File: config.mk
export PLATFORM = ihp-sg13g2
export DESIGN_NAME = mac_st_job_ctrl
export DESIGN_NICKNAME = d
export VERILOG_FILES = /design/src/rtl/mac_st_job_ctrl.sv
export SDC_FILE = /design/constraint.sdc
export NUM_CORES = 1
export LEC_CHECK = 0
export BUFFER_PORTS_ARGS = -buffer_cell sg13g2_buf_2
export CAP_MARGIN = 20
export CORE_ASPECT_RATIO = 1.75
export CORE_MARGIN = 24
export CORE_UTILIZATION = 51
export DETAILED_ROUTE_END_ITERATION = 6
export HOLD_SLACK_MARGIN = 0.05
export MAX_ROUTING_LAYER = Metal4
export PLACE_DENSITY = 0.83
export SLEW_MARGIN = 30
export SYNTH_ARGS = -nofsm -noshare
export SYNTH_HDL_FRONTEND = slang
export SYNTH_SLANG_ARGS = --single-unit
File: constraint.sdc
create_clock -name i_clk -period 4.63 [get_ports i_clk]
set_clock_uncertainty 0.2 [all_clocks]
set_input_delay 1.1575 -clock i_clk [delete_from_list [all_inputs] [get_ports i_clk]]
set_output_delay 1.1575 -clock i_clk [all_outputs]
set_load 0.02 [all_outputs]
File: src/rtl/mac_st_job_ctrl.sv
// mac_st_job_ctrl: job sequencer in front of one ST MAC (8x8 / 2x(4x4) / 4x(2x2)).
// A job (beat count, precision config) clears the MAC accumulator, streams the
// operand beats into the MAC, waits out the MAC pipeline and returns the sum
// on a valid/ready result port. This block is the only driver of the MAC's
// accumulator clear and precision config.
module mac_st_job_ctrl #(
  parameter int HEADROOM = 4,
  parameter int LEN_W    = 8,
  parameter int MAC_LAT  = 2
) (
  input  logic                    i_clk,
  input  logic                    i_rst,
  input  logic                    i_cmd_valid,
  output logic                    o_cmd_ready,
  input  logic [LEN_W-1:0]        i_cmd_len,
  input  logic [1:0]              i_cmd_config,
  input  logic                    i_in_valid,
  output logic                    o_in_ready,
  input  logic [7:0]              i_in_a,
  input  logic [7:0]              i_in_w,
  output logic [7:0]              o_mac_a,
  output logic [7:0]              o_mac_w,
  output logic [1:0]              o_mac_config_aw,
  output logic                    o_mac_accu_rst,
  input  logic [16+HEADROOM-1:0]  i_mac_z,
  output logic                    o_out_valid,
  input  logic                    i_out_ready,
  output logic [16+HEADROOM-1:0]  o_out_z
);

  localparam int ZW = 16 + HEADROOM;
  localparam int DW = (MAC_LAT < 1) ? 1 : $clog2(MAC_LAT + 1);

  typedef enum logic [2:0] {
    S_IDLE,
    S_CLEAR,
    S_RUN,
    S_DRAIN,
    S_DONE
  } state_t;

  state_t            r_state;
  state_t            w_next_state;

  logic [LEN_W-1:0]  r_beats_left;
  logic [1:0]        r_cfg;
  logic [DW-1:0]     r_drain_cnt;

  logic [7:0]        r_mac_a;
  logic [7:0]        r_mac_w;
  logic [1:0]        r_mac_cfg;
  logic              r_mac_accu_rst;

  logic              r_out_valid;
  logic [ZW-1:0]     r_out_z;

  logic              w_cmd_ready;
  logic              w_in_ready;
  logic              w_cmd_take;
  logic              w_beat_take;
  logic              w_last_beat;
  logic              w_drain_load;
  logic              w_capture;
  logic              w_handoff;
  logic [1:0]        w_cfg_mapped;

  // The unused encoding 10 runs as full 8x8 precision.
  assign w_cfg_mapped = (i_cmd_config == 2'b10) ? 2'b00 : i_cmd_config;

  // State register.
  always_ff @(posedge i_clk or posedge i_rst) begin
    if (i_rst) begin
      r_state <= S_IDLE;
    end else begin
      r_state <= w_next_state;
    end
  end

  // Next-state decode plus the per-cycle handshake strobes.
  always_comb begin
    w_next_state = r_state;
    w_cmd_ready  = 1'b0;
    w_in_ready   = 1'b0;
    w_cmd_take   = 1'b0;
    w_beat_take  = 1'b0;
    w_last_beat  = 1'b0;
    w_drain_load = 1'b0;
    w_capture    = 1'b0;
    w_handoff    = 1'b0;
    case (r_state)
      S_IDLE: begin
        w_cmd_ready = 1'b1;
        if (i_cmd_valid) begin
          w_cmd_take   = 1'b1;
          w_next_state = S_CLEAR;
        end
      end
      S_CLEAR: begin
        if (r_beats_left != '0) begin
          w_next_state = S_RUN;
        end else begin
          w_drain_load = 1'b1;
          w_next_state = S_DRAIN;
        end
      end
      S_RUN: begin
        w_in_ready = 1'b1;
        if (i_in_valid) begin
          w_beat_take = 1'b1;
          if (r_beats_left == LEN_W'(1)) begin
            w_last_beat  = 1'b1;
            w_drain_load = 1'b1;
            w_next_state = S_DRAIN;
          end
        end
      end
      S_DRAIN: begin
        if (r_drain_cnt == '0) begin
          w_capture    = 1'b1;
          w_next_state = S_DONE;
        end
      end
      S_DONE: begin
        if (i_out_ready) begin
          w_handoff    = 1'b1;
          w_next_state = S_IDLE;
        end
      end
      default: begin
        w_next_state = S_IDLE;
      end
    endcase
  end

  // Job length and precision are latched at acceptance and counted down per beat.
  always_ff @(posedge i_clk or posedge i_rst) begin
    if (i_rst) begin
      r_beats_left <= '0;
      r_cfg        <= 2'b00;
    end else if (w_cmd_take) begin
      r_beats_left <= i_cmd_len;
      r_cfg        <= w_cfg_mapped;
    end else if (w_beat_take) begin
      r_beats_left <= r_beats_left - 1'b1;
    end
  end

  // Drain counter covers the MAC pipeline after the last beat (or the clear).
  always_ff @(posedge i_clk or posedge i_rst) begin
    if (i_rst) begin
      r_drain_cnt <= '0;
    end else if (w_drain_load) begin
      r_drain_cnt <= DW'(MAC_LAT);
    end else if ((r_state == S_DRAIN) && (r_drain_cnt != '0)) begin
      r_drain_cnt <= r_drain_cnt - 1'b1;
    end
  end

  // Operands carry a beat only on its accept edge; every other cycle adds zero.
  always_ff @(posedge i_clk or posedge i_rst) begin
    if (i_rst) begin
      r_mac_a <= '0;
      r_mac_w <= '0;
    end else if (w_beat_take) begin
      r_mac_a <= i_in_a;
      r_mac_w <= i_in_w;
    end else begin
      r_mac_a <= '0;
      r_mac_w <= '0;
    end
  end

  // Accumulator clear pulses for one cycle and the precision config moves only on the clear edge.
  always_ff @(posedge i_clk or posedge i_rst) begin
    if (i_rst) begin
      r_mac_accu_rst <= 1'b0;
      r_mac_cfg      <= 2'b00;
    end else begin
      r_mac_accu_rst <= (r_state == S_CLEAR);
      if (r_state == S_CLEAR) begin
        r_mac_cfg <= r_cfg;
      end
    end
  end

  // Result capture once the pipeline has drained, held until the consumer takes it.
  always_ff @(posedge i_clk or posedge i_rst) begin
    if (i_rst) begin
      r_out_valid <= 1'b0;
      r_out_z     <= '0;
    end else if (w_capture) begin
      r_out_valid <= 1'b1;
      r_out_z     <= i_mac_z;
    end else if (w_handoff) begin
      r_out_valid <= 1'b0;
    end
  end

  assign o_cmd_ready     = w_cmd_ready;
  assign o_in_ready      = w_in_ready;
  assign o_mac_a         = r_mac_a;
  assign o_mac_w         = r_mac_w;
  assign o_mac_config_aw = r_mac_cfg;
  assign o_mac_accu_rst  = r_mac_accu_rst;
  assign o_out_valid     = r_out_valid;
  assign o_out_z         = r_out_z;

endmodule

# After elaboration in Yosys (flattened, before gate mapping)
# Cells that the tools add are included.
# word_totals
ff_bits	55
latchBits	0
mem_bits_rw	0
mem_bits_ro	0
inputBits	51
output_inout_bits	42
elab_cells	62
mem_count	0
# op_classes
add_sub_neg	2
n_mul	0
n_div	0
n_lt_le_gt_ge	0
n_eq_ne	11
n_shift	0
muxes	30
n_bitwise	0
n_reduce_logical	9
# ops
cell	count
two-way mux 8 bit	4
two-way mux 1 bit	16
two-way mux 3 bit	5
case mux 3 bit (5 select lines)	1
!= test 2 bit (second input constant)	5
equality test 8 x 1 -> 1 bit (second input constant)	1
nonzero test 2 bit	4
nonzero test 8 bit	1
subtractor 8 x 1 -> 8 bit (second input constant)	1
equality test 3 x 2 -> 1 bit (second input constant)	2
two-way mux 2 bit	3
AND reduction 5 bit	1
equality test 3 x 1 -> 1 bit (second input constant)	1
equality test 3 bit (second input constant)	1
zero test 3 bit	1
equality test 2 bit (second input constant)	1
zero test 2 bit	1
case mux 1 bit (2 select lines)	1
subtractor 2 x 1 -> 2 bit (second input constant)	1
logical AND 1 bit	1

# Logic depth before layout (Yosys ltp)
# Gate-level depths: netlist (run 1).
# logic_depth
word_depth	5
ltp_mapped	6
mapped_depth_nobuf	4

# Worst setup path before layout (run 1)
# OpenSTA, ideal clock, no wires.
# synth_path
path_kind	input to register
from	input i_in_valid
to	register r_beats_left[1]
setup_ns	0.138
arrival_time_ns	1.663
t_required_ns	4.292
slack_ns	2.629
cell_stages	4
n_path_buf	0
path_cell_list	nor2b_1 a22oi_1 a21o_1 a221oi_1
# synth_between
elab_chain_len	3
# synth_lines
element	line_no	source
start, declared	17	input logic i_in_valid,
two-way mux 1 bit	108	if (i_in_valid) begin
two-way mux 1 bit	90	case (r_state)
nonzero test 2 bit (no source line)	-	
end signal, assigned	141	r_beats_left <= i_cmd_len;
end signal, assigned	144	r_beats_left <= r_beats_left - 1'b1;
end, declared	45	logic [LEN_W-1:0] r_beats_left;
# No other way between the ends.
# A chain may end at the register's enable or synchronous reset.

==> impl_results.html, run 1 <==
<table>
<tr><th>Metric</th><th>Value</th></tr>
<tr><th colspan="2">Status</th></tr>
<tr><td>Status</td><td>finished, final reports clean</td></tr>
<tr><th colspan="2">Route</th></tr>
<tr><td>Detail Route Metal3 WL</td><td>between 2 and 3 mm</td></tr>
<tr><td>Vias per Instance</td><td>between 5 and 6</td></tr>
<tr><td>Average wire per standard cell</td><td>about 29 um</td></tr>
<tr><td>Total iterations of the first detailed-routing run</td><td>4</td></tr>
<tr><td>Number of vias in the routed layout</td><td>1,687</td></tr>
<tr><td>Final antenna-violating net count</td><td>0</td></tr>
<tr><td>Total detailed-routing wirelength</td><td>roughly 8.8 mm</td></tr>
<tr><td>Initial DRC Count</td><td>139</td></tr>
<tr><td>Detailed-route DRC error count</td><td>0</td></tr>
<tr><td>Total Metal4 wirelength after detailed routing</td><td>between 100 and 150 um</td></tr>
<tr><td>Metal2 Routed Length</td><td>5.88 mm</td></tr>
<tr><th colspan="2">STA</th></tr>
<tr><td>Max-fanout violation count</td><td>0</td></tr>
<tr><td>Period utilisation layout</td><td>0.492</td></tr>
<tr><td>Highest attainable clock frequency</td><td>439 MHz</td></tr>
<tr><td>Max-slew violation total from the final report</td><td>0</td></tr>
<tr><td>Setup TNS</td><td>0 ps</td></tr>
<tr><td>Unrepaired setup endpoints after global routing</td><td>false</td></tr>
<tr><td>WHS</td><td>~100 ps</td></tr>
<tr><td>Final setup viols</td><td>0</td></tr>
<tr><td>Count of endpoints failing hold in the final timing report</td><td>0</td></tr>
<tr><td>Headroom to the max-slew limit</td><td>0.873</td></tr>
<tr><td>Transition at the pin with the smallest max-transition slack</td><td>319 ps</td></tr>
<tr><td>Fin worst setup slack</td><td>~2400 ps</td></tr>
<tr><td>Clock period minus final worst setup slack</td><td>2280 ps</td></tr>
<tr><th colspan="2">Clock tree</th></tr>
<tr><td>Number of H-tree levels</td><td>3</td></tr>
<tr><td>Clock slew at reported path FFs</td><td>50 ps</td></tr>
<tr><td>CTS Buf Count</td><td>9</td></tr>
<tr><td>Number of sinks handled by clock tree synthesis</td><td>between 50 and 60</td></tr>
<tr><td>Number of setup buffers added after CTS</td><td>0</td></tr>
<tr><td>Latest clock arrival within the worst-skew pair</td><td>approximately 230 ps</td></tr>
<tr><td>Deepest clock path buffer count</td><td>2</td></tr>
<tr><td>Resized cells post-CTS</td><td>0</td></tr>
<tr><td>Hold buffers post-CTS</td><td>0</td></tr>
<tr><td>TritonCTS clock tree</td><td>built</td></tr>
<tr><td>Root Buffer Master</td><td>sg13g2_buf_4</td></tr>
<tr><th colspan="2">Finish</th></tr>
<tr><td>Antenna diode count</td><td>0</td></tr>
<tr><td>Total non-filler cell area in the finished layout</td><td>~0.0052 mm^2</td></tr>
<tr><td>Final Net Count</td><td>355</td></tr>
<tr><td>Finished Layout Cells</td><td>303</td></tr>
<tr><td>Filler Cell Count</td><td>a little over 400</td></tr>
<tr><td>Share of final-layout standard cells stronger than drive strength 1</td><td>0.350</td></tr>
<tr><td>Area growth syn-to-layout</td><td>21.2%</td></tr>
<tr><td>Utilization after layout</td><td>0.643</td></tr>
<tr><td>Leading cell type in the layout, fill and taps excluded</td><td>sg13g2_buf_2</td></tr>
<tr><td>Top library cells by usage in the layout, fill and taps aside</td><td>sg13g2_buf_2 (92), sg13g2_dfrbpq_1 (55), sg13g2_mux2_1 (22)</td></tr>
<tr><th colspan="2">Yosys</th></tr>
<tr><td>Mapped Cells</td><td>about 190</td></tr>
<tr><td>Post-synthesis instance area</td><td>~0.0043 mm^2</td></tr>
<tr><td>Yosys warning total</td><td>1</td></tr>
<tr><td>Portion of the post-synthesis area used by sequential elements</td><td>0.627</td></tr>
<tr><td>Number of nets produced by synthesis</td><td>243</td></tr>
<tr><td>Post-synthesis average cell area</td><td>about 22 um^2</td></tr>
<tr><td>Number of synthesized register bits</td><td>55</td></tr>
<tr><td>Xor and xnor fraction of the mapped netlist area</td><td>0.00675</td></tr>
<tr><td>Cell accounting for the most synthesized area</td><td>sg13g2_dfrbpq_1</td></tr>
<tr><td>Compound-gate portion of the synthesized area</td><td>0.0502</td></tr>
<tr><td>Synth top area share</td><td>0.627</td></tr>
<tr><td>Portion of netlist area occupied by mux cells</td><td>0.102</td></tr>
<tr><td>Simple-Gate Fraction of Synth Area</td><td>0.157</td></tr>
<tr><td>Dominant cells by area after synthesis</td><td>sg13g2_dfrbpq_1 (63%), sg13g2_mux2_1 (9.3%), sg13g2_and2_1 (4.2%), sg13g2_buf_16 (2.1%), sg13g2_o21ai_1 (1.7%)</td></tr>
<tr><td>Number of distinct library cells after synthesis</td><td>29</td></tr>
<tr><td>Main combinational cell family by area after synthesis</td><td>simple AND/OR/NAND/NOR gates</td></tr>
<tr><th colspan="2">GRT</th></tr>
<tr><td>Remaining global-route overflow</td><td>0</td></tr>
<tr><td>Initial antenna violation count</td><td>0</td></tr>
<tr><td>Maximum number of pins on one net before global-route repair</td><td>9</td></tr>
<tr><td>First-pass GRT wire length</td><td>between 10 and 15 mm</td></tr>
<tr><td>Number of global-route vias before repair</td><td>approximately 1,700</td></tr>
<tr><td>Global-route total usage across every layer</td><td>0.0862</td></tr>
<tr><th colspan="2">Setup path</th></tr>
<tr><td>Ordered list of cells on the worst path</td><td>buf_2 -&gt; inv_1 -&gt; buf_1 -&gt; buf_1 -&gt; buf_1 -&gt; buf_1</td></tr>
<tr><td>Library cell contributing the largest single delay on the critical path</td><td>sg13g2_buf_1</td></tr>
<tr><td>Worst stage delay on the critical path</td><td>240 ps</td></tr>
<tr><td>Most used cell along the critical path</td><td>sg13g2_buf_1</td></tr>
<tr><td>Maximum fanout encountered on the critical timing path</td><td>8</td></tr>
<tr><td>Crit path required time</td><td>about 4500 ps</td></tr>
<tr><td>Critical path data arrival time</td><td>around 2100 ps</td></tr>
<tr><td>Worst Setup Path Type</td><td>in2async</td></tr>
<tr><td>Type of element capturing the critical path</td><td>async pin</td></tr>
<tr><td>Kind of start point of the critical path</td><td>input pin</td></tr>
<tr><th colspan="2">Floorplan</th></tr>
<tr><td>Area of the core</td><td>0.00810 mm^2</td></tr>
<tr><td>Chip width</td><td>117 um</td></tr>
<tr><td>Initial cell density of the core</td><td>0.531</td></tr>
<tr><td>Die ar.</td><td>a little under 0.02 mm^2</td></tr>
<tr><td>Placement Rows</td><td>31</td></tr>
<tr><td>Taps Inserted</td><td>0</td></tr>
<tr><td>Boundary Pins</td><td>between 90 and 100</td></tr>
<tr><td>Die Ht</td><td>about 170 um</td></tr>
<tr><th colspan="2">Placed design</th></tr>
<tr><td>Placed insts</td><td>between 200 and 300</td></tr>
<tr><td>Number of buffer cells added on primary ports</td><td>about 90</td></tr>
<tr><td>Post-place instance area</td><td>0.00507 mm^2</td></tr>
<tr><td>Final weighted congestion in routability-driven placement</td><td>about 0.66</td></tr>
<tr><td>Estimated wirelength of the detail-placed design</td><td>roughly 7.3 mm</td></tr>
<tr><td>Setup slack after placement</td><td>around 2100 ps</td></tr>
<tr><th colspan="2">Job</th></tr>
<tr><td>Maxcap violations</td><td>0</td></tr>
<tr><th colspan="2">Worst hold path</th></tr>
<tr><td>Min-delay worst type</td><td>reg2reg</td></tr>
<tr><th colspan="2">Power and ir drop</th></tr>
<tr><td>Sum of internal, switching and leakage power</td><td>approximately 1.6 mW</td></tr>
<tr><td>Cell leakage power</td><td>209 nW</td></tr>
<tr><td>Power Density</td><td>approximately 320 mW/mm^2</td></tr>
<tr><td>Max IR drop VDD</td><td>~1.9 mV</td></tr>
</table>
-- synthesized netlist by cell type --
library cell and n:
sg13g2_nand3b_1 1, sg13g2_buf_8 2, sg13g2_and2_1 20, sg13g2_nand4_1 4
sg13g2_nand3_1 6, sg13g2_nand2b_1 2, sg13g2_buf_2 4, sg13g2_nor3_2 2
sg13g2_a21oi_1 1, sg13g2_or4_1 1, sg13g2_mux2_1 22, sg13g2_a22oi_1 5
sg13g2_nor2b_1 3, sg13g2_nand2_1 8, sg13g2_mux2_2 2, sg13g2_buf_4 1
sg13g2_inv_1 10, sg13g2_o21ai_1 8, sg13g2_or2_1 2, sg13g2_a221oi_1 2
sg13g2_nor2_1 8, sg13g2_buf_16 2, sg13g2_xor2_1 2, sg13g2_nor2b_2 1
sg13g2_nor4_1 6, sg13g2_nor3_1 6, sg13g2_and3_1 2, sg13g2_a21o_1 4
sg13g2_dfrbpq_1 55
-- registers in the layout, indices dropped and copies added (netlist names) --
name	flops
r_cfg	2
o_out_valid	1
o_out_z	20
o_mac_accu_rst	1
r_beats_left	8
o_mac_config_aw	2
r_drain_cnt	2
o_mac_w	8
o_mac_a	8
r_state	3
-- area by class of cell --
type / count / area (um^2) / share of cell area
inverter: 10 / 54.4 / 0.0104
timing repair buffer: 110 / 965 / 0.185
clock buffer: 9 / 131 / 0.0251
clock inverter: 1 / 5.44 / 0.00104
multi-input combinational: 118 / 1360 / 0.261
sequential: 55 / 2690 / 0.517
-- power breakdown --
part           internal, mW  switching [mW]
logic                 0.244           0.277
clock network        0.0722          0.0908
registers             0.899          0.0668
-- kinds of logic (layout without fill, tap and decap cells) --
group | Yosys count | in the layout
buffers and inverters | 19 | 130
xor gates and xnor gates | 2 | 2
AOI/OAI and AO/OA | 20 | 20
and+or+nand+nor | 72 | 72
DFF | 55 | 55
muxes | 24 | 24
-- metal layers --
metal   global-route usage  part of all wire  vias to the layer above
Metal2               0.197              0.67                      738
Metal1                   -                 -                      930
Metal4                   0             0.017                        0
Metal5                   -                 0                        -
Metal3              0.0676              0.31                       19
-- critical path: cells and delay by family --
family / cells / cell delay, ps
buffers and inverters: 6 / 970
-- path summary, 6_finish.rpt --
path,startpoint,to,slack [ps],cells past startpoint
setup / recovery,i_rst,o_out_z[3],2350,6
hold / removal,r_cfg[1],r_cfg[1],100,2
setup reg to reg,r_state[0],o_out_z[11],2950,5
hold reg to reg,r_cfg[1],r_cfg[1],100,2
max in group i_clk,r_state[2],o_in_ready,2400,3
min in group asynchronous,i_rst,o_out_z[11],1010,2
Power figures use the tool's default switching activity.
==> run 2, diff against run 1 <==
--- a/config.mk
+++ b/config.mk
@@ -9,11 +9,11 @@
 export CAP_MARGIN = 20
 export CORE_ASPECT_RATIO = 1.75
 export CORE_MARGIN = 24
-export CORE_UTILIZATION = 51
+export CORE_UTILIZATION = 50
 export DETAILED_ROUTE_END_ITERATION = 6
 export HOLD_SLACK_MARGIN = 0.05
 export MAX_ROUTING_LAYER = Metal4
-export PLACE_DENSITY = 0.83
+export PLACE_DENSITY = 0.81
 export SLEW_MARGIN = 30
 export SYNTH_ARGS = -nofsm -noshare
 export SYNTH_HDL_FRONTEND = slang
==> constraint.sdc (replaced) <==
create_clock -name i_clk -period 2.1 [get_ports i_clk]
set_clock_uncertainty 0.2 [all_clocks]
set_input_delay 0.525 -clock i_clk [delete_from_list [all_inputs] [get_ports i_clk]]
set_output_delay 0.525 -clock i_clk [all_outputs]
set_load 0.02 [all_outputs]
==> run 2 against run 1 <==
Wire length increased by 0.75%. Die area increased by 1.3%. Non-clock buffer count increased by 3. Via count up 1.5%. Clock-buffer cell count did not move. Core utilization is 0.59 points lower. Final area increased by 0.45%. Clock power up 120%. Final cell count is 0.99% higher. Sequential power increased by 120%. Combinational power increased by 120%. First-iteration DRC count rose by 28%. Critical path type is now reg2out. Largest power group unchanged.
==> impl_results.html, run 2 (synthesis results as in run 1) <==
<table>
<tr><th>Metric</th><th>Value</th></tr>
<tr><th colspan="2">Floorplan</th></tr>
<tr><td>Area of the core</td><td>0.00821 mm^2 (was 0.00810 mm^2)</td></tr>
<tr><td>Taps Inserted</td><td>0 (unchanged)</td></tr>
<tr><td>Boundary Pins</td><td>93 (unchanged)</td></tr>
<tr><td>Initial cell density of the core</td><td>0.523 (was 0.531)</td></tr>
<tr><td>Placement Rows</td><td>31 (unchanged)</td></tr>
<tr><td>Die ar.</td><td>0.0202 mm^2 (was 0.0199 mm^2)</td></tr>
<tr><td>Die Ht</td><td>171 um (was 169 um)</td></tr>
<tr><td>Chip width</td><td>118 um (was 117 um)</td></tr>
<tr><th colspan="2">Clock tree</th></tr>
<tr><td>Root Buffer Master</td><td>sg13g2_buf_4 (unchanged)</td></tr>
<tr><td>TritonCTS clock tree</td><td>built (unchanged)</td></tr>
<tr><td>Number of sinks handled by clock tree synthesis</td><td>55 (unchanged)</td></tr>
<tr><td>CTS Buf Count</td><td>9 (unchanged)</td></tr>
<tr><td>Latest clock arrival within the worst-skew pair</td><td>230 ps (about the same)</td></tr>
<tr><td>Number of H-tree levels</td><td>3 (unchanged)</td></tr>
<tr><td>Number of setup buffers added after CTS</td><td>0 (unchanged)</td></tr>
<tr><td>Clock slew at reported path FFs</td><td>50 ps (about the same)</td></tr>
<tr><td>Resized cells post-CTS</td><td>0 (unchanged)</td></tr>
<tr><td>Hold buffers post-CTS</td><td>0 (unchanged)</td></tr>
<tr><td>Deepest clock path buffer count</td><td>2 (unchanged)</td></tr>
<tr><th colspan="2">Finish</th></tr>
<tr><td>Top library cells by usage in the layout, fill and taps aside</td><td>sg13g2_buf_2 (93), sg13g2_dfrbpq_1 (55), sg13g2_mux2_1 (22) (was sg13g2_buf_2 (92), sg13g2_dfrbpq_1 (55), sg13g2_mux2_1 (22))</td></tr>
<tr><td>Finished Layout Cells</td><td>306 (was 303)</td></tr>
<tr><td>Share of final-layout standard cells stronger than drive strength 1</td><td>0.350 (about the same)</td></tr>
<tr><td>Filler Cell Count</td><td>437 (was 415)</td></tr>
<tr><td>Utilization after layout</td><td>0.637 (was 0.643)</td></tr>
<tr><td>Leading cell type in the layout, fill and taps excluded</td><td>sg13g2_buf_2 (unchanged)</td></tr>
<tr><td>Antenna diode count</td><td>0 (unchanged)</td></tr>
<tr><td>Area growth syn-to-layout</td><td>21.8% (was 21.2%)</td></tr>
<tr><td>Max reg flops</td><td>20 (unchanged)</td></tr>
<tr><td>Final Net Count</td><td>358 (was 355)</td></tr>
<tr><th colspan="2">STA</th></tr>
<tr><td>Max-fanout violation count</td><td>0 (unchanged)</td></tr>
<tr><td>Count of endpoints failing hold in the final timing report</td><td>0 (unchanged)</td></tr>
<tr><td>Clock period minus final worst setup slack</td><td>roughly 1800 ps</td></tr>
<tr><td>Period utilisation layout</td><td>0.851</td></tr>
<tr><td>Headroom to the max-slew limit</td><td>0.876 (was 0.873)</td></tr>
<tr><td>Highest attainable clock frequency</td><td>approximately 560 MHz</td></tr>
<tr><td>Final setup viols</td><td>0 (unchanged)</td></tr>
<tr><td>WHS</td><td>110 ps (was 104 ps)</td></tr>
<tr><td>Unrepaired setup endpoints after global routing</td><td>false (unchanged)</td></tr>
<tr><td>Setup TNS</td><td>0 ps (unchanged)</td></tr>
<tr><td>Max-slew violation total from the final report</td><td>0 (unchanged)</td></tr>
<tr><td>Transition at the pin with the smallest max-transition slack</td><td>312 ps (was 319 ps)</td></tr>
<tr><th colspan="2">Setup path</th></tr>
<tr><td>Type of element capturing the critical path</td><td>output port (was async pin)</td></tr>
<tr><td>Worst-case reg-to-reg path depth</td><td>5 (unchanged)</td></tr>
<tr><td>Kind of start point of the critical path</td><td>register (was input pin)</td></tr>
<tr><td>Maximum fanout encountered on the critical timing path</td><td>7 (was 8)</td></tr>
<tr><td>Reg-to-reg endpoint</td><td>o_out_z[6] (was o_out_z[11])</td></tr>
<tr><td>Reg-to-reg setup timing slack</td><td>530 ps (was 2950 ps)</td></tr>
<tr><td>Worst Setup Path Type</td><td>reg2out (was in2async)</td></tr>
<tr><td>Critical path data arrival time</td><td>1060 ps (was 2130 ps)</td></tr>
<tr><td>Critical path launch point</td><td>r_state[1] (was i_rst)</td></tr>
<tr><td>Startpoint of the most critical register-to-register path</td><td>r_state[0] (unchanged)</td></tr>
<tr><td>Crit path required time</td><td>1370 ps (was 4490 ps)</td></tr>
<tr><th colspan="2">Power and ir drop</th></tr>
<tr><td>Net Sw Power</td><td>0.963 mW (was 0.434 mW)</td></tr>
<tr><td>Clk network pwr share</td><td>0.099 (about the same)</td></tr>
<tr><td>Power Density</td><td>697 mW/mm^2 (was 317 mW/mm^2)</td></tr>
<tr><td>Max IR drop VDD</td><td>6.35 mV (was 1.89 mV)</td></tr>
<tr><td>Sum of internal, switching and leakage power</td><td>3.65 mW (was 1.65 mW)</td></tr>
<tr><td>Relative contribution of sequential cells to total power</td><td>0.585 (about the same)</td></tr>
<tr><td>Part of the power in combinational logic</td><td>0.317 (was 0.316)</td></tr>
<tr><td>Share of total power consumed by net switching</td><td>0.264 (was 0.263)</td></tr>
<tr><td>Cell leakage power</td><td>212 nW (was 209 nW)</td></tr>
<tr><td>Power Internal</td><td>2.68 mW (was 1.22 mW)</td></tr>
<tr><th colspan="2">GRT</th></tr>
<tr><td>Maximum number of pins on one net before global-route repair</td><td>9 (unchanged)</td></tr>
<tr><td>First-pass GRT wire length</td><td>12.8 mm (was 12.9 mm)</td></tr>
<tr><td>Number of global-route vias before repair</td><td>1,708 (was 1,732)</td></tr>
<tr><td>Global-route total usage across every layer</td><td>0.0863 (was 0.0862)</td></tr>
<tr><td>Remaining global-route overflow</td><td>0 (unchanged)</td></tr>
<tr><td>Initial antenna violation count</td><td>0 (unchanged)</td></tr>
<tr><th colspan="2">Route</th></tr>
<tr><td>Vias per Instance</td><td>5.59 (was 5.57)</td></tr>
<tr><td>Number of vias in the routed layout</td><td>1,712 (was 1,687)</td></tr>
<tr><td>Total iterations of the first detailed-routing run</td><td>4 (unchanged)</td></tr>
<tr><td>Average wire per standard cell</td><td>28.9 um (was 29.0 um)</td></tr>
<tr><td>Final antenna-violating net count</td><td>0 (unchanged)</td></tr>
<tr><td>Initial DRC Count</td><td>178 (was 139)</td></tr>
<tr><td>Total detailed-routing wirelength</td><td>8.85 mm (was 8.78 mm)</td></tr>
<tr><td>Detailed-route DRC error count</td><td>0 (unchanged)</td></tr>
<tr><th colspan="2">Placed design</th></tr>
<tr><td>Number of buffer cells added on primary ports</td><td>92 (unchanged)</td></tr>
<tr><td>Estimated wirelength of the detail-placed design</td><td>7.37 mm (was 7.29 mm)</td></tr>
<tr><td>Placed insts</td><td>296 (was 293)</td></tr>
<tr><td>Final weighted congestion in routability-driven placement</td><td>0.639 (was 0.664)</td></tr>
<tr><th colspan="2">Worst hold path</th></tr>
<tr><td>Hold path start</td><td>r_cfg[1] (unchanged)</td></tr>
<tr><td>Min-delay worst type</td><td>reg2reg (unchanged)</td></tr>
<tr><td>Cell count of the worst hold path</td><td>2 (unchanged)</td></tr>
<tr><td>Sink of the worst hold path</td><td>r_cfg[1] (unchanged)</td></tr>
<tr><th colspan="2">Job</th></tr>
<tr><td>Maxcap violations</td><td>0 (unchanged)</td></tr>
<tr><th colspan="2">Status</th></tr>
<tr><td>Status</td><td>finished, final reports clean (unchanged)</td></tr>
</table>
[run 2: cell count changes in the layout (fill, tap and decap cells not counted)]
| cell | previous run | this run |
|---|---|---|
| sg13g2_buf_1 | 18 | 20 |
| sg13g2_buf_2 | 92 | 93 |
[run 2: power groups by stage]
stage | Combinational (mW) | Clock [mW] | Sequential (mW)
2_1_floorplan | 0.700 | 0 | 2.28
3_3_place_gp | 1.14 | 0 | 2.15
3_5_place_dp | 1.17 | 0 | 2.15
4_1_cts | 1.17 | 0.373 | 2.14
5_1_grt | 1.26 | 0.409 | 2.17
6_report | 1.16 | 0.360 | 2.13
[run 2: worst max-delay path, cell delays in order, from the launching register on]
cell             delay, ps
sg13g2_dfrbpq_1        210
sg13g2_buf_1           160
sg13g2_nand2b_1        190
sg13g2_nor2_1          140
sg13g2_buf_2           140
[run 2: area by class of cell]
| cell class | count | area (um^2) | share of cell area |
|---|---|---|---|
| multi-input combinational | 118 | 1360 | 0.260 |
| inverter | 10 | 54.4 | 0.0104 |
| sequential | 55 | 2690 | 0.515 |
| timing repair buffer | 113 | 989 | 0.189 |
| clock buffer | 9 | 131 | 0.0250 |
| clock inverter | 1 | 5.44 | 0.00104 |
[run 2: per-layer routing]
metal | vias to the layer above | global-route usage | share of wire | routed length, um
Metal1 | 939 | - | - | -
Metal5 | - | - | 0 | 0
Metal3 | 34 | 0.0651 | 0.32 | 2830
Metal2 | 739 | 0.198 | 0.66 | 5820
Metal4 | 0 | 0.00213 | 0.023 | 204
[run 2: through the flow]
stage	cell area, um^2	setup WS (ps)
6_report	5230	313
4_1_cts	5230	304
5_1_grt	5230	175
3_5_place_dp	5100	426
3_3_place_gp	5100	477
2_1_floorplan	4300	204
[run 2: worst max path at each step]
stage | end
floorplan | o_mac_a[0]
global placement | o_mac_a[1]
detailed placement | o_mac_a[6]
CTS | o_in_ready
global route | o_in_ready
finish | o_in_ready
==> run 3, diff against run 2 <==
==> constraint.sdc (replaced) <==
create_clock -name i_clk -period 2.1 [get_ports i_clk]
set_clock_uncertainty 0.2 [all_clocks]
set_input_delay 0.315 -clock i_clk [delete_from_list [all_inputs] [get_ports i_clk]]
set_output_delay 0.315 -clock i_clk [all_outputs]
set_load 0.02 [all_outputs]
==> run 3 against run 2 <==
Die area is the same. Total power grew 1.6%. Non-clock buffer count rose by 30. Clock power grew 3%. Combinational power up 3%. Critical path depth grew 3. Clock-buffer cell count unchanged. Sequential share of layout area down 4.4 points. Wire length grew 13%. Final cell count grew 9.8%. Largest power group unchanged.
==> impl_results.html, run 3 (synthesis results as in run 1) <==
<table>
<tr><th>Metric</th><th>Value</th></tr>
<tr><th colspan="2">Status</th></tr>
<tr><td>Status</td><td>finished, final reports clean (unchanged)</td></tr>
<tr><th colspan="2">Power and ir drop</th></tr>
<tr><td>Max IR drop VDD</td><td>4.80 mV (was 6.35 mV)</td></tr>
<tr><td>Cell leakage power</td><td>201 nW (was 212 nW)</td></tr>
<tr><td>Share of total power consumed by net switching</td><td>0.269 (was 0.264)</td></tr>
<tr><td>Relative contribution of sequential cells to total power</td><td>0.576 (was 0.585)</td></tr>
<tr><td>Clk network pwr share</td><td>0.100 (was 0.099)</td></tr>
<tr><td>Sum of internal, switching and leakage power</td><td>3.71 mW (was 3.65 mW)</td></tr>
<tr><td>Net Sw Power</td><td>0.996 mW (was 0.963 mW)</td></tr>
<tr><td>Part of the power in combinational logic</td><td>0.324 (was 0.317)</td></tr>
<tr><td>Power Internal</td><td>2.71 mW (was 2.68 mW)</td></tr>
<tr><td>Power Density</td><td>648 mW/mm^2 (was 697 mW/mm^2)</td></tr>
<tr><th colspan="2">Setup path</th></tr>
<tr><td>Ordered list of cells on the worst path</td><td>buf_1 -&gt; nor3_2 -&gt; and2_1 -&gt; buf_1 -&gt; nand3_1 -&gt; dlygate4sd3_1 -&gt; o21ai_1 (was buf_1 -&gt; nand2b_1 -&gt; nor2_1 -&gt; buf_2)</td></tr>
<tr><td>Crit path required time</td><td>2000 ps (was 1370 ps)</td></tr>
<tr><td>Number of buffer and inverter stages on the critical path</td><td>3 (was 2)</td></tr>
<tr><td>Type of element capturing the critical path</td><td>register (was output port)</td></tr>
<tr><td>Worst Setup Path Type</td><td>reg2reg (was reg2out)</td></tr>
<tr><td>Depth of the critical timing path with buffers and inverters included</td><td>7 (was 4)</td></tr>
<tr><td>Maximum fanout encountered on the critical timing path</td><td>7 (unchanged)</td></tr>
<tr><td>Worst stage delay on the critical path</td><td>390 ps (was 210 ps)</td></tr>
<tr><td>Most used cell along the critical path</td><td>sg13g2_buf_1</td></tr>
<tr><td>Kind of start point of the critical path</td><td>register (unchanged)</td></tr>
<tr><td>Delay-heaviest family, CP</td><td>buffers and inverters (was simple AND/OR/NAND/NOR gates)</td></tr>
<tr><td>Startpoint of the most critical register-to-register path</td><td>r_state[2] (was r_state[0])</td></tr>
<tr><td>Critical path data arrival time</td><td>1720 ps (was 1060 ps)</td></tr>
<tr><td>Library cell contributing the largest single delay on the critical path</td><td>sg13g2_dlygate4sd3_1 (was sg13g2_dfrbpq_1)</td></tr>
<tr><td>Reg-to-reg setup timing slack</td><td>280 ps (was 530 ps)</td></tr>
<tr><td>Critical path launch point</td><td>r_state[2] (was r_state[1])</td></tr>
<tr><td>Reg-to-reg endpoint</td><td>r_cfg[1] (was o_out_z[6])</td></tr>
<tr><td>Worst-case reg-to-reg path depth</td><td>7 (was 5)</td></tr>
<tr><th colspan="2">Clock tree</th></tr>
<tr><td>Number of sinks handled by clock tree synthesis</td><td>55 (unchanged)</td></tr>
<tr><td>Latest clock arrival within the worst-skew pair</td><td>230 ps (about the same)</td></tr>
<tr><td>Root Buffer Master</td><td>sg13g2_buf_4 (unchanged)</td></tr>
<tr><td>TritonCTS clock tree</td><td>built (unchanged)</td></tr>
<tr><td>CTS Buf Count</td><td>9 (unchanged)</td></tr>
<tr><td>Resized cells post-CTS</td><td>0 (unchanged)</td></tr>
<tr><td>Deepest clock path buffer count</td><td>2 (unchanged)</td></tr>
<tr><td>Number of H-tree levels</td><td>3 (unchanged)</td></tr>
<tr><td>Number of setup buffers added after CTS</td><td>0 (unchanged)</td></tr>
<tr><td>Clock slew at reported path FFs</td><td>50 ps (about the same)</td></tr>
<tr><th colspan="2">Worst hold path</th></tr>
<tr><td>Cell count of the worst hold path</td><td>2 (unchanged)</td></tr>
<tr><td>Sink of the worst hold path</td><td>o_out_z[9] (was r_cfg[1])</td></tr>
<tr><td>Min-delay worst type</td><td>in2reg (was reg2reg)</td></tr>
<tr><td>Hold path start</td><td>i_mac_z[9] (was r_cfg[1])</td></tr>
<tr><th colspan="2">Placed design</th></tr>
<tr><td>Placed insts</td><td>296 (unchanged)</td></tr>
<tr><td>Estimated wirelength of the detail-placed design</td><td>7.52 mm (was 7.37 mm)</td></tr>
<tr><td>Final weighted congestion in routability-driven placement</td><td>0.637 (was 0.639)</td></tr>
<tr><td>Number of buffer cells added on primary ports</td><td>92 (unchanged)</td></tr>
<tr><td>Setup slack after placement</td><td>514 ps (was 426 ps)</td></tr>
<tr><td>Post-place instance area</td><td>0.00510 mm^2 (unchanged)</td></tr>
<tr><th colspan="2">Floorplan</th></tr>
<tr><td>Chip width</td><td>118 um (unchanged)</td></tr>
<tr><td>Taps Inserted</td><td>0 (unchanged)</td></tr>
<tr><td>Placement Rows</td><td>31 (unchanged)</td></tr>
<tr><td>Boundary Pins</td><td>93 (unchanged)</td></tr>
<tr><td>Area of the core</td><td>0.00821 mm^2 (unchanged)</td></tr>
<tr><td>Die ar.</td><td>0.0202 mm^2 (unchanged)</td></tr>
<tr><td>Die Ht</td><td>171 um (unchanged)</td></tr>
<tr><td>Initial cell density of the core</td><td>0.523 (unchanged)</td></tr>
<tr><th colspan="2">GRT</th></tr>
<tr><td>Number of global-route vias before repair</td><td>1,898 (was 1,708)</td></tr>
<tr><td>Global-route total usage across every layer</td><td>0.0960 (was 0.0863)</td></tr>
<tr><td>First-pass GRT wire length</td><td>14.4 mm (was 12.8 mm)</td></tr>
<tr><td>Initial antenna violation count</td><td>0 (unchanged)</td></tr>
<tr><td>Maximum number of pins on one net before global-route repair</td><td>9 (unchanged)</td></tr>
<tr><td>Remaining global-route overflow</td><td>0 (unchanged)</td></tr>
<tr><th colspan="2">Route</th></tr>
<tr><td>Number of vias in the routed layout</td><td>1,948 (was 1,712)</td></tr>
<tr><td>Final antenna-violating net count</td><td>0 (unchanged)</td></tr>
<tr><td>Detailed-route DRC error count</td><td>0 (unchanged)</td></tr>
<tr><td>Vias per Instance</td><td>5.80 (was 5.59)</td></tr>
<tr><td>Total iterations of the first detailed-routing run</td><td>4 (unchanged)</td></tr>
<tr><td>Initial DRC Count</td><td>182 (was 178)</td></tr>
<tr><td>Total detailed-routing wirelength</td><td>10.0 mm (was 8.85 mm)</td></tr>
<tr><td>Average wire per standard cell</td><td>29.8 um (was 28.9 um)</td></tr>
<tr><th colspan="2">Finish</th></tr>
<tr><td>Utilization after layout</td><td>0.697 (was 0.637)</td></tr>
<tr><td>Antenna diode count</td><td>0 (unchanged)</td></tr>
<tr><td>Filler Cell Count</td><td>364 (was 437)</td></tr>
<tr><td>Area growth syn-to-layout</td><td>33.2% (was 21.8%)</td></tr>
<tr><td>Finished Layout Cells</td><td>336 (was 306)</td></tr>
<tr><td>Final Net Count</td><td>388 (was 358)</td></tr>
<tr><td>Max reg flops</td><td>20 (unchanged)</td></tr>
<tr><td>Share of final-layout standard cells stronger than drive strength 1</td><td>0.318 (was 0.350)</td></tr>
<tr><td>Leading cell type in the layout, fill and taps excluded</td><td>sg13g2_buf_2 (unchanged)</td></tr>
<tr><td>Total non-filler cell area in the finished layout</td><td>0.00572 mm^2 (was 0.00523 mm^2)</td></tr>
<tr><td>Top library cells by usage in the layout, fill and taps aside</td><td>sg13g2_buf_2 (93), sg13g2_dfrbpq_1 (55), sg13g2_dlygate4sd3_1 (30) (was sg13g2_buf_2 (93), sg13g2_dfrbpq_1 (55), sg13g2_mux2_1 (22))</td></tr>
<tr><th colspan="2">STA</th></tr>
<tr><td>WHS</td><td>67.0 ps (was 110 ps)</td></tr>
<tr><td>Clock period minus final worst setup slack</td><td>1820 ps (was 1790 ps)</td></tr>
<tr><td>Max-fanout violation count</td><td>0 (unchanged)</td></tr>
<tr><td>Unrepaired setup endpoints after global routing</td><td>false (unchanged)</td></tr>
<tr><td>Max-slew violation total from the final report</td><td>0 (unchanged)</td></tr>
<tr><td>Highest attainable clock frequency</td><td>550 MHz (was 559 MHz)</td></tr>
<tr><td>Fin worst setup slack</td><td>283 ps (was 313 ps)</td></tr>
<tr><td>Setup TNS</td><td>0 ps (unchanged)</td></tr>
<tr><td>Period utilisation layout</td><td>0.865 (was 0.851)</td></tr>
<tr><td>Headroom to the max-slew limit</td><td>0.873 (was 0.876)</td></tr>
<tr><td>Count of endpoints failing hold in the final timing report</td><td>0 (unchanged)</td></tr>
<tr><td>Transition at the pin with the smallest max-transition slack</td><td>319 ps (was 312 ps)</td></tr>
<tr><td>Final setup viols</td><td>0 (unchanged)</td></tr>
<tr><th colspan="2">Job</th></tr>
<tr><td>Maxcap violations</td><td>0 (unchanged)</td></tr>
</table>
==> run 3: cell types whose count changed in the layout (fill, tap and decap cells not counted), sizes merged <==
| cell | previous run | this run |
|---|---|---|
| dlygate4sd3 | 0 | 30 |
==> run 3: repair_timing <==
| action | in CTS | in global routing |
|---|---|---|
| hold buffers | 22 | 8 |
| hold endpoints to repair | 21 | 8 |
| setup endpoints to repair | 0 | 0 |
==> run 3: power by group through the flow <==
stage	clock network, mW	registers [mW]	logic, mW
2_1_floorplan	0	2.28	0.700
3_3_place_gp	0	2.15	1.13
3_5_place_dp	0	2.15	1.17
4_1_cts	0.381	2.14	1.20
5_1_grt	0.418	2.17	1.31
6_report	0.370	2.14	1.20
==> run 3: layout make-up <==
cell class	count	area [um^2]	share of cell area
timing repair buffer	143	1480	0.258
clock inverter	1	5.44	0.000951
sequential	55	2690	0.471
inverter	10	54.4	0.00951
multi-input combinational	118	1360	0.238
clock buffer	9	131	0.0228
==> run 3: worst max-delay path by stage <==
| stage | endpoint | slack, ps |
|---|---|---|
| 2_1_floorplan | o_mac_a[0] | 410 |
| 3_3_place_gp | o_mac_a[1] | 610 |
| 3_5_place_dp | o_mac_a[4] | 510 |
| 4_1_cts | r_cfg[1] | 290 |
| 5_1_grt | r_cfg[1] | 160 |
| 6_report | r_cfg[1] | 280 |
==> run 3: worst reg2reg max path: stages, from the launching register on <==
cell,delay [ps]
sg13g2_dfrbpq_1,230
sg13g2_buf_1,160
sg13g2_nor3_2,190
sg13g2_and2_1,200
sg13g2_buf_1,190
sg13g2_nand3_1,110
sg13g2_dlygate4sd3_1,390
sg13g2_o21ai_1,40
==> run 3: metal layers <==
layer / global-route usage / vias to the layer above / routed length (um)
Metal5: - / - / 0
Metal4: 0 / 0 / 335
Metal3: 0.0754 / 57 / 3080
Metal2: 0.219 / 893 / 6590
Metal1: - / 998 / -
